### config.mk
export PLATFORM = ihp-sg13g2
export DESIGN_NAME = tlul_reg_responder
export DESIGN_NICKNAME = d
export VERILOG_FILES = /design/src/rtl/tlul_reg_responder.sv
export SDC_FILE = /design/constraint.sdc
export NUM_CORES = 1
export LEC_CHECK = 0
export BUFFER_PORTS_ARGS = -buffer_cell sg13g2_buf_2
export CORE_MARGIN = 25
export CORE_UTILIZATION = 60
export DETAILED_ROUTE_END_ITERATION = 8
export PLACE_DENSITY = 0.94
export SLEW_MARGIN = 40
export SYNTH_ARGS = -nofsm -noshare
export SYNTH_HDL_FRONTEND = slang
export SYNTH_SLANG_ARGS = --single-unit
### constraint.sdc
create_clock -name clk_i -period 2.24 [get_ports clk_i]
set_clock_uncertainty 0.15 [all_clocks]
set_input_delay 0.112 -clock clk_i [delete_from_list [all_inputs] [get_ports clk_i]]
set_output_delay 0.112 -clock clk_i [all_outputs]
set_load 0.01 [all_outputs]
### src/rtl/tlul_reg_responder.sv
// -----------------------------------------------------------------------------
// tlul_pkg + tlul_reg_responder
//
// Device-side TL-UL endpoint. Accepts A-channel requests from a crossbar port,
// backs NumRegs 32-bit software registers, exposes them to hardware, and
// returns D-channel responses through an in-order response FIFO of RspDepth
// entries so the host can pipeline requests.
//
// Ports
//   clk_i     clock
//   rst_i     synchronous reset, active-high
//   tl_i      A-channel request + d_ready            (tlul_pkg::tl_h2d_t)
//   tl_o      D-channel response + a_ready           (tlul_pkg::tl_d2h_t)
//   reg_q_o   register contents, reg k at [32k+31:32k]
//   reg_we_o  one-cycle pulse per register after a committed write
//
// Optional feature macro: TLUL_REG_LOCK_EN
//   Defined   : register NumRegs-1 is LOCK. Bit 0 is sticky once written 1
//               (cleared only by rst_i, resets to 0); bits 31:1 read 0. While
//               locked, Puts to offsets 0..NumRegs-2 return d_error=1.
//   Undefined : register NumRegs-1 is an ordinary register.
// -----------------------------------------------------------------------------

package tlul_pkg;

  typedef enum logic [2:0] {
    PutFullData    = 3'h0,
    PutPartialData = 3'h1,
    Get            = 3'h4
  } tl_a_op_e;

  typedef enum logic [2:0] {
    AccessAck     = 3'h0,
    AccessAckData = 3'h1
  } tl_d_op_e;

  typedef struct packed {
    logic        a_valid;
    logic [2:0]  a_opcode;
    logic [2:0]  a_param;
    logic [1:0]  a_size;
    logic [7:0]  a_source;
    logic [31:0] a_address;
    logic [3:0]  a_mask;
    logic [31:0] a_data;
    logic        d_ready;
  } tl_h2d_t;

  typedef struct packed {
    logic        d_valid;
    logic [2:0]  d_opcode;
    logic [2:0]  d_param;
    logic [1:0]  d_size;
    logic [7:0]  d_source;
    logic        d_sink;
    logic [31:0] d_data;
    logic        d_user;
    logic        d_error;
    logic        a_ready;
  } tl_d2h_t;

endpackage

module tlul_reg_responder #(
  parameter int unsigned NumRegs  = 8,
  parameter int unsigned RspDepth = 2,
  parameter logic [31:0] ResetVal = 32'h0000_0000
) (
  input  logic                    clk_i,
  input  logic                    rst_i,
  input  tlul_pkg::tl_h2d_t       tl_i,
  output tlul_pkg::tl_d2h_t       tl_o,
  output logic [NumRegs*32-1:0]   reg_q_o,
  output logic [NumRegs-1:0]      reg_we_o
);

  import tlul_pkg::*;

  localparam int unsigned OffW = $clog2(NumRegs);
  localparam int unsigned PtrW = (RspDepth > 1) ? $clog2(RspDepth) : 1;
  localparam int unsigned CntW = $clog2(RspDepth + 1);
  localparam logic [OffW:0]     NumRegsW = (OffW + 1)'(NumRegs);
  localparam logic [PtrW-1:0]   LastPtr  = PtrW'(RspDepth - 1);
  localparam logic [CntW-1:0]   DepthW   = CntW'(RspDepth);

  typedef struct packed {
    logic [2:0]  opcode;
    logic [1:0]  size;
    logic [7:0]  source;
    logic [31:0] data;
    logic        error;
  } rsp_t;

  logic [31:0]     regs_q [NumRegs];
  rsp_t            fifo_mem [RspDepth];
  logic [PtrW-1:0] wr_ptr, rd_ptr;
  logic [CntW-1:0] count;

  logic            a_ready, accept, pop;
  logic [OffW-1:0] offset;
  logic            is_get, is_put_full, is_put_part, is_put;
  logic            req_err, lock_err, write_en;
  logic [31:0]     wr_val;
  rsp_t            rsp_push;

  // Only the low address bits select a register; the crossbar already decoded
  // the base. The remaining bits are intentionally ignored.
  logic unused_addr;
  assign unused_addr = ^tl_i.a_address[31:OffW+2];

  assign offset      = tl_i.a_address[OffW+1:2];
  assign is_get      = (tl_i.a_opcode == Get);
  assign is_put_full = (tl_i.a_opcode == PutFullData);
  assign is_put_part = (tl_i.a_opcode == PutPartialData);
  assign is_put      = is_put_full | is_put_part;

  // No same-cycle pop bypass: a full FIFO stalls A even if D is draining.
  assign a_ready = !rst_i && (count < DepthW);
  assign accept  = tl_i.a_valid & a_ready;
  assign pop     = (count != '0) & tl_i.d_ready;

`ifdef TLUL_REG_LOCK_EN
  localparam logic [OffW-1:0] LockIdx = OffW'(NumRegs - 1);
  assign lock_err = is_put && regs_q[LockIdx][0] && (offset != LockIdx);
`else
  assign lock_err = 1'b0;
`endif

  assign req_err = (tl_i.a_address[1:0] != 2'b00)
                 | (tl_i.a_size != 2'd2)
                 | (tl_i.a_param != 3'd0)
                 | !(is_get | is_put)
                 | (is_put_full & (tl_i.a_mask != 4'hF))
                 | ({1'b0, offset} >= NumRegsW)
                 | lock_err;

  // A partial put with an empty mask is acknowledged but commits nothing.
  assign write_en = accept & !req_err & is_put & (|tl_i.a_mask);

  // NOTE: every always_comb output gets a default first so no path leaves it
  // unassigned; an unassigned path would infer a latch.
  always_comb begin
    wr_val = regs_q[offset];
    for (int b = 0; b < 4; b++) begin
      if (tl_i.a_mask[b]) wr_val[8*b +: 8] = tl_i.a_data[8*b +: 8];
    end
`ifdef TLUL_REG_LOCK_EN
    // LOCK keeps only bit 0, and once set it cannot be cleared by software.
    if (offset == LockIdx) wr_val = {31'b0, regs_q[LockIdx][0] | wr_val[0]};
`endif
  end

  always_comb begin
    rsp_push        = '0;
    rsp_push.opcode = is_get ? AccessAckData : AccessAck;
    rsp_push.size   = tl_i.a_size;
    rsp_push.source = tl_i.a_source;
    rsp_push.error  = req_err;
    // Read value is the pre-write register contents at the accept edge.
    rsp_push.data   = (is_get && !req_err) ? regs_q[offset] : 32'h0;
  end

  // NOTE: sequential state uses non-blocking assignments so every register
  // samples pre-edge values regardless of statement order.
  always_ff @(posedge clk_i) begin
    if (rst_i) begin
      for (int k = 0; k < NumRegs; k++) regs_q[k] <= ResetVal;
`ifdef TLUL_REG_LOCK_EN
      regs_q[NumRegs-1] <= 32'h0;
`endif
      reg_we_o <= '0;
    end else begin
      reg_we_o <= '0;
      if (write_en) begin
        regs_q[offset]   <= wr_val;
        reg_we_o[offset] <= 1'b1;
      end
    end
  end

  always_ff @(posedge clk_i) begin
    if (rst_i) begin
      wr_ptr <= '0;
      rd_ptr <= '0;
      count  <= '0;
    end else begin
      if (accept) wr_ptr <= (wr_ptr == LastPtr) ? '0 : wr_ptr + 1'b1;
      if (pop)    rd_ptr <= (rd_ptr == LastPtr) ? '0 : rd_ptr + 1'b1;
      count <= count + CntW'(accept) - CntW'(pop);
    end
  end

  // NOTE: the FIFO payload storage has no reset; an entry is only visible
  // through count, which is reset, so stale contents are never observed.
  always_ff @(posedge clk_i) begin
    if (accept) fifo_mem[wr_ptr] <= rsp_push;
  end

  always_comb begin
    tl_o          = '0;
    tl_o.a_ready  = a_ready;
    tl_o.d_valid  = (count != '0);
    tl_o.d_opcode = fifo_mem[rd_ptr].opcode;
    tl_o.d_size   = fifo_mem[rd_ptr].size;
    tl_o.d_source = fifo_mem[rd_ptr].source;
    tl_o.d_data   = fifo_mem[rd_ptr].data;
    tl_o.d_error  = fifo_mem[rd_ptr].error;
  end

  for (genvar k = 0; k < NumRegs; k++) begin : g_reg_q
    assign reg_q_o[32*k +: 32] = regs_q[k];
  end

endmodule

# == Word level (Yosys, flattened, before mapping) ==
# Memories as Yosys holds them, arrays and structs flattened. A register that Yosys moved wholly into a read port is not among the register bits.
# Index checks and enable logic that the tools add are counted.
# W data, S select, Z words.
# op_classes
magnitude_cmp,3
mux,22
bitwise,13
n_eq_ne,4
reduce_logical,13
addsub,4
# op_table
cell,n
$mux W32,2
$mux W8,4
$reduce_or A32 Y1,1
$mux W1,14
$and A1 B1 Y1,6
$or A1 B1 Y1,6
$lt A3 B4 Y1 const B,1
$ne A4 B4 Y1 const B,1
$reduce_bool A2 Y1,2
$reduce_or A4 Y1,1
$demux W1 S3,1
$eq A3 B1 Y1 const B,1
$eq A3 B3 Y1 const B,1
$ge A3 B1 Y1 const B,1
$logic_and A1 B1 Y1,3
$logic_not A1 Y1,3
$logic_not A3 Y1,1
$mux W3,1
$reduce_bool A3 Y1,1
$add A1 B1 Y1 const B,2
$add A2 B1 Y2,1
$lt A2 B2 Y1 const B,1
$ne A2 B2 Y1 const B,1
$reduce_or A2 Y1,1
2 further kinds,2
# word_totals
ram_bits,344
mem_count,2
regBits,12
# mem_list
name,words,word_bits,read_ports,rd_clocked_by_memory_dff,write_ports,line_no,source
regs_q,8,32,9,0,8,94,logic [31:0] regs_q [NumRegs];
fifo_mem,2,44,1,1,1,95,rsp_t fifo_mem [RspDepth];

# == Logic depth before layout (Yosys ltp) ==
# Gate-level depths: netlist (run 1).
# logic_depth
ltp_word,15
depth_mapped,10
mapped_depth_nobuf,5

# == Least setup slack after synthesis (run 1) ==
# Ideal clock, no wire load.
# synth_timing
kind,reg-to-reg
start,reg count[1]
end,mem regs_q[6][18]
setup_slack_ns,0.757
n_path_buf,4
arrival_ns,1.205
synth_period_minus_slack_ns,1.483
path_stages_with_launch,10
path_cell_list,dfrbpq_1 -> buf_16 -> nand2b_2 -> nor4_2 -> and3_2 -> buf_8 -> nand4_1 -> buf_4 -> buf_16 -> o21ai_1
# synth_rtl
element,line_no,source
start: declaration,97,logic [CntW-1:0] count;
start signal: assignment,189,count <= count + CntW'(accept) - CntW'(pop);
end: declaration,94,

==> results of run 1 <==
==> state kept, by name, summed over array words and instances (netlist names), named ones only <==
register	cells
fifo_mem	88
regs_q	256
reg_we_o	8
wr_ptr	1
count	2
rd_ptr	1
==> synth_stat cells, types with 2 or more instances <==
library cell    n
nand3_1        11
buf_4          44
nand2_1       107
inv_1          16
nand2b_1       56
a21oi_1        18
nor4_1          2
mux2_1        111
nor2_1         16
dfrbpq_1      357
mux4_1         21
a22oi_1        21
a221oi_1       33
o21ai_1       371
buf_1          74
buf_2          76
nor2b_1        13
nor2_2          2
or2_1           6
buf_16          5
a21o_1         16
buf_8          21
nand3b_1      270
and3_1          6
nand4_1        10
and2_1         22
and4_1          3
nor3_1          4
==> final cells by class <==
class                      count  area share, %
clock buffer                  58          5.853
sequential                   357          42.42
timing repair buffer         643          13.61
multi-input combinational   1126          31.46
tie                          364          6.407
inverter                      18         0.2552
==> through the flow <==
stage                     std cells  area (um^2)  setup slack, ns  utilization (%)  total power, uW
after floorplan                2085        35790           0.7573                -             9521
after detailed placement       2492        38560           0.1028            71.39             9741
after global placement         2492        38560           0.1723            71.39             9709
final                          2566        41230           0.2237            76.34            15070
after global routing           2566        41230          0.09603            76.34            15310
after CTS                      2566        41230           0.2012            76.34            14990
==> report_power, final <==
part | internal [uW] | total, uW | switching (uW)
registers | 8790 | 8850 | 54.0
clock network | 3420 | 5320 | 1890
logic | 399 | 905 | 505
==> critical path: stages <==
cell and delay (ns):
dlygate4sd3_1 0.36, buf_2 0.09, nor4_1 0.10, and3_1 0.25, buf_1 0.16, buf_1 0.13, nand4_1 0.16, buf_1 0.24
buf_1 0.27, nand3b_1 0.11, o21ai_1 0.06
==> final timing paths <==
path / start / endpoint / slack (ns) / depth (start not counted)
setup / recovery: tl_i[77] / regs_q[5][5]$_SDFFCE_PN0P_ / 0.22 / 11
hold / removal: tl_i[1] / regs_q[5][0]$_SDFFCE_PN0P_ / 0.07 / 4
setup reg to reg: count[1]$_SDFF_PP0_ / regs_q[5][29]$_SDFFCE_PN0P_ / 0.23 / 6
hold reg to reg: fifo_mem[1][3]$_DFFE_PP_ / fifo_mem[1][3]$_DFFE_PP_ / 0.13 / 2
==> per-layer routing <==
metal	vias up	wire length [um]	part of all wire (%)
Metal1	7767	-	-
Metal3	1177	42970	44
Metal4	35	9872	10
Metal2	8154	45230	46
Metal5	-	364	0.37
==> kinds of logic (layout without fill, tap and decap cells) <==
family	Yosys count	in the layout	share of synthesized area, %
simple gates	532	532	17.10
buf+inv	238	719	8.119
xor+xnor	2	2	0.08753
compound gates	460	460	13.43
other cells	2	364	0.04377
mux	132	132	8.485
flops	357	357	52.73
==> results.yml, run 1 <==
finish:
  antenna_cells: 0
  area_delta_synth_final_pct: 24.32
  seqCellArea_um2: 17490
  layout_common_cells: "396 x buf_2, 371 x o21ai_1, 357 x dfrbpq_1, 357 x tiehi, 270 x nand3b_1"
  layout.cells.most_common: "buf_2"
  nFillCells: 2068
  drive_gt1_share_pct: 18.39
  multi_input_area_um2: 12970
  finalNetCount: 2652
status:
  status: "complete, no violations"
drt:
  vias_per_cell: 6.677
  vias: 17130
  postRouteAntennaNets: 0
  wire_per_inst_um: 38.36
  drt_iter0_drc: 1513
  drt-total-wl_um: 98440
  first_pass_iters: 5
  drc: 0
global_routing:
  grt-ovfl-total: 0
  grt-busiest-layer: "Metal2"
  grtUsagemetal4_pct: 2.251
  grt_pass1_vias: 16550
  grt_max_degree: 9
  grt_usage_pct: 15.29
  grt_pass1_wl_um: 139800
  antenna_found_initial: 0
  grt_util_metal2_pct: 36.72
  metal3_usage_pct: 23.59
sta:
  setup_viol: 0
  min_period_ns: 2.016
  rsz0062_at_grt: "false"
  max_slew_margin_pct: 76.49
  clock.fmax_mhz: 496.0
  tns_ns: 0
  report.final.slew_viol_count: 0
  hold_viol_final: 0
  fin_hold_ws_ns: 0.06930
  tightest_slew_ns: 0.5896
  drv_fanout: 0
  finalCritPeriodShare_pct: 90.01
setup_path:
  worst-setup-path-type: "in2reg"
  arrival_ns: 2.04
  worstSetupEndpointType: "flop"
  crit_required_ns: 2.26
  startpoint_type: "primary input"
  critical_path_peak_fanout: 8
floorplanning:
  core_um2: 54010
  ioPinCount: 405
  initial_core_util_pct: 61.40
  nWellTaps: 0
  dieWidth_um: 285.1
  fp.dieH_um: 285.1
  die-area_um2: 81280
  num_rows: 61
job:
  drv_cap: 0
clock_tree:
  cts_resized: 0
  cts_inserted_buffers: 54
  cts.path.max_buffers: 3
  path_clk_slew_ns: 0.03
  clk_latency_ns: 0.32
  h-tree-depth: 3
  root_buffer: "buf_8"
  cts_setup_buffers: 0
  hold_buffers: 16
  cts_tree: "done"
  cts_sinks: 357
pwr:
  ir_worst_vdd_mv: 7.929
  power_density_nw_per_um2: 365.5
  leakage_uw: 1.120
logic_synthesis:
  synth_ff_type: "dfrbpq_1"
  synth_area_um2: 33170
  synth_top_area_share_pct: 52.73
  synthTopCellsByArea: "dfrbpq_1 53%, nand3b_1 10%, o21ai_1 10%, mux2_1 6.1%, mux4_1 2.4%"
  syn_inst: 1723
  synth_top_area_cell: "dfrbpq_1"
  synth_cell_types: 39
  ys_ff_latch: 357
  syn_area_per_cell_um2: 19.25
  ys_warn_count: 1
  yosysSeqAreaShare_pct: 52.73
placed_design:
  dpl.hpwl_um: 76500
  gp_congestion: 0.6042
  io_buffer_count: 370
min_path:
  min_path_type: "in2reg"
(Power assumes the default switching activity.)
==> run 2, diff against run 1 <==
==> constraint.sdc (replaced) <==
create_clock -name clk_i -period 2.24 [get_ports clk_i]
set_clock_uncertainty 0.15 [all_clocks]
set_input_delay 0.224 -clock clk_i [delete_from_list [all_inputs] [get_ports clk_i]]
set_output_delay 0.224 -clock clk_i [all_outputs]
set_load 0.01 [all_outputs]
==> run 2 against run 1 <==
Global-route usage down 0.21 points. Via count decreased by 1.1%. First-iteration DRC count is 6.5% lower. Combinational power fell by 0.4%. Clock power about the same. Non-clock buffer count fell by 2. Count of clock-buffer cells in the layout unchanged. Register-to-register slack gained 0.05 ns. Critical path type unchanged. Critical endpoint is now regs_q[0][3]$_SDFFCE_PN0P_. Largest cell class unchanged. Highest routed layer unchanged.
==> results.yml, run 2 (same netlist as run 1, synthesis figures left out) <==
status:
  status: "complete, no violations"
floorplanning:
  num_rows: 61
  fp.dieH_um: 285.1
  ioPinCount: 405
  core_um2: 54010
  nWellTaps: 0
  initial_core_util_pct: 61.40
  dieWidth_um: 285.1
  die-area_um2: 81280
setup_path:
  worstSetupEndpointType: "flop"
  ff2ff_path_depth: 7
  startpoint_type: "primary input"
  critical_path_peak_fanout: 8
  crit_path_end: "regs_q[0][3]$_SDFFCE_PN0P_"
  r2r_setup_slack_ns: 0.28
  worst-setup-path-type: "in2reg"
  startpoint: "tl_i[77]"
  arrival_ns: 2.20
  r2r_end: "regs_q[0][3]$_SDFFCE_PN0P_"
  crit_required_ns: 2.27
  reg2reg_from: "count[1]$_SDFF_PP0_"
min_path:
  hp-start: "tl_i[82]"
  min_path_type: "in2reg"
sta:
  clock.fmax_mhz: 459.3
  finalCritPeriodShare_pct: 97.19
  report.final.slew_viol_count: 0
  tightest_slew_ns: 0.6215
  drv_fanout: 0
  max_slew_margin_pct: 75.22
  rsz0062_at_grt: "false"
  setup_viol: 0
  min_period_ns: 2.177
  tns_ns: 0
  hold_viol_final: 0
drt:
  wire_per_inst_um: 37.81
  vias: 16950
  postRouteAntennaNets: 0
  drt_iter0_drc: 1415
  first_pass_iters: 5
  drt-total-wl_um: 96940
  drc: 0
  vias_per_cell: 6.609
clock_tree:
  h-tree-depth: 3
  cts_sinks: 357
  root_buffer: "buf_8"
  path_clk_slew_ns: 0.03
  cts_tree: "done"
  cts_inserted_buffers: 54
  cts.path.max_buffers: 3
  cts_setup_buffers: 0
  clk_latency_ns: 0.33
finish:
  area_delta_synth_final_pct: 24.03
  layout_common_cells: "405 x buf_2, 371 x o21ai_1, 357 x dfrbpq_1, 357 x tiehi, 270 x nand3b_1"
  drive_gt1_share_pct: 18.53
  finalNetCount: 2650
  utilization_pct: 76.16
  largest_reg_flops: 256
  antenna_cells: 0
  layout.cells.most_common: "buf_2"
  largest-register: "regs_q"
  reg.largest.list: "regs_q: 256 flops, fifo_mem: 88 flops, reg_we_o: 8 flops"
pwr:
  ir_worst_vdd_mv: 37.84
  leakage_uw: 1.122
  switchingPower_uw: 2458
  intPower_uw: 12610
  p_sw_share_pct: 16.31
  power_uw: 15070
  power_density_nw_per_um2: 366.3
  comb_power_share_pct: 6.0
  clkPwrFrac_pct: 35.3
  p_seq_share_pct: 58.7
global_routing:
  grt-ovfl-total: 0
  antenna_found_initial: 0
  grt_max_degree: 9
  grt_pass1_vias: 16250
  grt_pass1_wl_um: 137800
  grt_usage_pct: 15.08
placed_design:
  dpl.hpwl_um: 75470
  gp_congestion: 0.5969
  io_buffer_count: 370
job:
  drv_cap: 0
## run 2: cell count changes in the layout (fill, tap and decap cells not counted), sizes merged
cell and delta:
buf +3, dlygate4sd3 -5
## run 2: layout make-up
type                            instances  area (um^2)
Sequential cell                       357        17490
Multi-Input combinational cell       1126        12970
Fill cell                            2086        12880
Timing Repair Buffer                  641         5516
Tie cell                              364         2642
Clock buffer                           58         2413
Inverter                               18        105.2
## run 2: through the flow
step	instance area (um^2)	hold slack, ns	setup WS [ns]	std cells
floorplan	35790	0.1123	0.7573	2085
global placement	38530	0.1202	0.1636	2495
detailed placement	38530	0.1261	0.08156	2495
CTS	41130	0.03167	0.1530	2564
global route	41130	0.03611	0.01002	2564
finish	41130	0.05947	0.06286	2564
## run 2: critical path, cell delays in order
cell	delay, ns
dlygate4sd3_1	0.36
buf_2	0.08
nor4_1	0.17
and3_1	0.26
buf_1	0.18
buf_1	0.15
nand4_1	0.17
buf_2	0.21
buf_1	0.21
nand3b_1	0.11
o21ai_1	0.06
## run 2: timing repair
item	4_1_cts	5_1_grt
endpoints found under the setup margin	0	24
hold endpoints to repair	21	0
resized for setup	0	4
hold buffers	11	0
## run 2: routing by layer
layer	global-route usage (%)	wire length, um
Metal2	36.61	46190
Metal3	22.98	41860
Metal4	2.188	8411
Metal5	0.1228	474
## run 2: worst min path at each step
stage               depth (start not counted)  slack [ns]                         to
floorplan                                   2        0.11   fifo_mem[0][0]$_DFFE_PP_
detailed placement                          2        0.13  fifo_mem[1][27]$_DFFE_PP_
global route                                3        0.04  fifo_mem[1][43]$_DFFE_PP_
CTS                                         3        0.03  fifo_mem[1][43]$_DFFE_PP_
finish                                      3        0.06  fifo_mem[1][43]$_DFFE_PP_
global placement                            2        0.12  fifo_mem[0][21]$_DFFE_PP_
## run 2: power by group through the flow
stage	Sequential (uW)	Clock [uW]	Combinational [uW]
global route	8850	5520	953
detailed placement	8910	0	831
floorplan	8890	0	629
CTS	8840	5290	860
global placement	8900	0	809
finish	8850	5320	901
==> run 3, diff against run 2 <==
--- a/config.mk
+++ b/config.mk
@@ -5,11 +5,12 @@
 export SDC_FILE = /design/constraint.sdc
 export NUM_CORES = 1
 export LEC_CHECK = 0
+export ABC_AREA = 1
 export BUFFER_PORTS_ARGS = -buffer_cell sg13g2_buf_2
 export CORE_MARGIN = 25
-export CORE_UTILIZATION = 60
+export CORE_UTILIZATION = 57
 export DETAILED_ROUTE_END_ITERATION = 8
-export PLACE_DENSITY = 0.94
+export PLACE_DENSITY = 0.89
 export SLEW_MARGIN = 40
 export SYNTH_ARGS = -nofsm -noshare
 export SYNTH_HDL_FRONTEND = slang
==> constraint.sdc (replaced) <==
create_clock -name clk_i -period 2.03 [get_ports clk_i]
set_clock_uncertainty 0.15 [all_clocks]
set_input_delay 0.203 -clock clk_i [delete_from_list [all_inputs] [get_ports clk_i]]
set_output_delay 0.203 -clock clk_i [all_outputs]
set_load 0.01 [all_outputs]
==> run 3 against run 2 <==
Critical path type unchanged. Routed wire length up 7.7%. Largest cell class unchanged. Highest routed layer unchanged. Die area up 9.8%. Cell count is 24% higher.
==> results.yml, run 3 <==
clock_tree:
  cts_tree: "done"
  cts.path.max_buffers: 3
  path_clk_slew_ns: 0.03
  cts_sinks: 357
  h-tree-depth: 3
  root_buffer: "buf_8"
  clk_latency_ns: 0.33
  cts_inserted_buffers: 54
pwr:
  ir_worst_vdd_mv: 23.48
  leakage_uw: 1.412
  power_density_nw_per_um2: 386.7
floorplanning:
  nWellTaps: 0
  core_um2: 60970
  fp.dieH_um: 298.7
  ioPinCount: 405
  dieWidth_um: 298.7
  die-area_um2: 89240
  initial_core_util_pct: 57.83
  num_rows: 65
sta:
  report.final.slew_viol_count: 0
  min_period_ns: 1.921
  finalCritPeriodShare_pct: 94.62
  max_slew_margin_pct: 83.52
  setup_viol: 0
  clock.fmax_mhz: 520.6
  postLayoutSetupSlackWorst_ns: 0.1091
  tns_ns: 0
  tightest_slew_ns: 0.4132
  hold_viol_final: 0
  drv_fanout: 0
logic_synthesis:
  ys_warn_count: 1
  syn_inst: 2333
  synth_compound_area_share_pct: 3.319
  yosysSeqAreaShare_pct: 49.60
  synth_top_area_share_pct: 49.60
  synth_ff_type: "dfrbpq_1"
  synthSimpleGateAreaFrac_pct: 34.67
  synth_xor_area_share_pct: 0.04116
  synth_area_um2: 35260
  synth_cell_types: 24
  synth_top_area_cell: "dfrbpq_1"
  synth.most_common_cell: "nand3_1"
  ys_ff_latch: 357
  synth_comb_area_leader: "simple AND/OR/NAND/NOR gates"
  yosys-top-cells-count: "685 x nand3_1, 670 x nand2_1, 357 x dfrbpq_1, 120 x o21ai_1, 88 x inv_1"
  synth.mux.area_fraction_pct: 0.5660
  synthTopCellsByArea: "dfrbpq_1 50%, nand3_1 18%, nand2_1 14%, buf_4 3.4%, buf_16 3.1%"
  syn_area_per_cell_um2: 15.11
drt:
  wl_metal2_um: 47490
  drc: 0
  wl_metal4_um: 9955
  drt-total-wl_um: 104400
  wire_per_inst_um: 32.90
  vias_per_cell: 6.102
  drt_iter0_drc: 1697
  first_pass_iters: 4
  wl_metal3_um: 46330
  vias: 19360
  postRouteAntennaNets: 0
global_routing:
  antenna_found_initial: 0
  grt_pass1_wl_um: 148200
  grt-ovfl-total: 0
  grt_pass1_vias: 18400
  grt_max_degree: 9
  grt_usage_pct: 14.72
setup_path:
  crit_chain: "dlygate4sd3_1 > buf_2 > inv_1 > nand2_1 > nor2_1 > nand3_1 > nor2b_1 > buf_2 > nand3_1 > buf_4 > buf_1 > nand3_1 > nand2_1"
  worstSetupEndpointType: "flop"
  slowest_stage: "dlygate4sd3_1"
  worst-setup-path-type: "in2reg"
  crit_required_ns: 2.08
  arrival_ns: 1.97
  critical_path_peak_fanout: 8
  crit_top_cell: "nand3_1"
  startpoint_type: "primary input"
  critical-path-max-stage-delay_ns: 0.36
job:
  drv_cap: 0
finish:
  layout.cells.non_filler: 3172
  antenna_cells: 0
  layout.cells.most_common: "nand3_1"
  reg.largest.list: "regs_q: 256 flops, fifo_mem: 88 flops, reg_we_o: 8 flops"
  finalInstanceArea_um2: 42790
  utilization_pct: 70.18
  largest-register: "regs_q"
  nFillCells: 2848
  seqCellArea_um2: 17490
  drive_gt1_share_pct: 16.49
  multi_input_area_um2: 13610
  area_delta_synth_final_pct: 21.35
  finalNetCount: 3258
  largest_reg_flops: 256
  layout_common_cells: "685 x nand3_1, 670 x nand2_1, 424 x buf_2, 357 x dfrbpq_1, 357 x tiehi"
placed_design:
  place_inst: 3088
  place_area_um2: 39980
  gp_congestion: 0.5913
  io_buffer_count: 370
  dpl.hpwl_um: 81590
  pre_cts_slack_ns: 0.02482
status:
  status: "complete, no violations"
min_path:
  min_path_type: "in2reg"
==> run 3: where the power goes <==
part / switching, uW / internal (uW) / total [uW]
sequential: 57.8 / 9780 / 9840
clock: 2110 / 3780 / 5890
combinational: 564 / 252 / 817
total: 2730 / 13800 / 16500
==> run 3: metrics by stage <==
| stage | total power, uW | hold slack [ns] |
|---|---|---|
| finish | 16550 | 0.06231 |
| global route | 16850 | 0.02669 |
| CTS | 16490 | 0.01657 |
| detailed placement | 10670 | 0.1317 |
| global placement | 10640 | 0.1257 |
| floorplan | 10430 | 0.1133 |
==> run 3: critical path: cells and delay by family <==
kind                   cells  cell delay [ns]
buffers and inverters      6             1.04
and+or+nand+nor            7             0.71
==> run 3: worst paths after layout <==
path | start | to | slack, ns | depth (start not counted)
worst max-delay path | tl_i[77] | regs_q[3][10]$_SDFFCE_PN0P_ | 0.11 | 13
worst min-delay path | tl_i[84] | fifo_mem[1][43]$_DFFE_PP_ | 0.06 | 4
worst max register to register | count[1]$_SDFF_PP0_ | wr_ptr$_SDFFE_PP0P_ | 0.15 | 6
worst min register to register | rd_ptr$_SDFFE_PP0P_ | rd_ptr$_SDFFE_PP0P_ | 0.14 | 1
==> run 3: layout make-up <==
cell class / count / share of cell area [%]
multi-input combinational: 1634 / 31.81
tie: 364 / 6.174
clock buffer: 58 / 5.639
sequential: 357 / 40.87
inverter: 91 / 1.179
timing repair buffer: 668 / 14.33
==> run 3: repair_timing <==
item | CTS | global route
endpoints found under the setup margin | 0 | 65
endpoints found under the hold margin | 24 | 0
setup buffers | 0 | 11
hold buffers | 15 | 0
resized for setup | 0 | 1
==> run 3: cell families after synthesis <==
family,Yosys count
muxes,11
xor gates and xnor gates,1
and+or+nand+nor,1493
other,2
AOI/OAI and AO/OA,129
buffers and inverters,340
DFF,357
==> run 3: layer usage <==
| layer | GRT usage [%] | up-vias | part of all wire (%) |
|---|---|---|---|
| Metal5 | 0.1230 | - | 0.56 |
| Metal4 | 1.774 | 51 | 9.5 |
| Metal3 | 23.48 | 1213 | 44 |
| Metal2 | 34.79 | 8854 | 46 |
| Metal1 | - | 9237 | - |
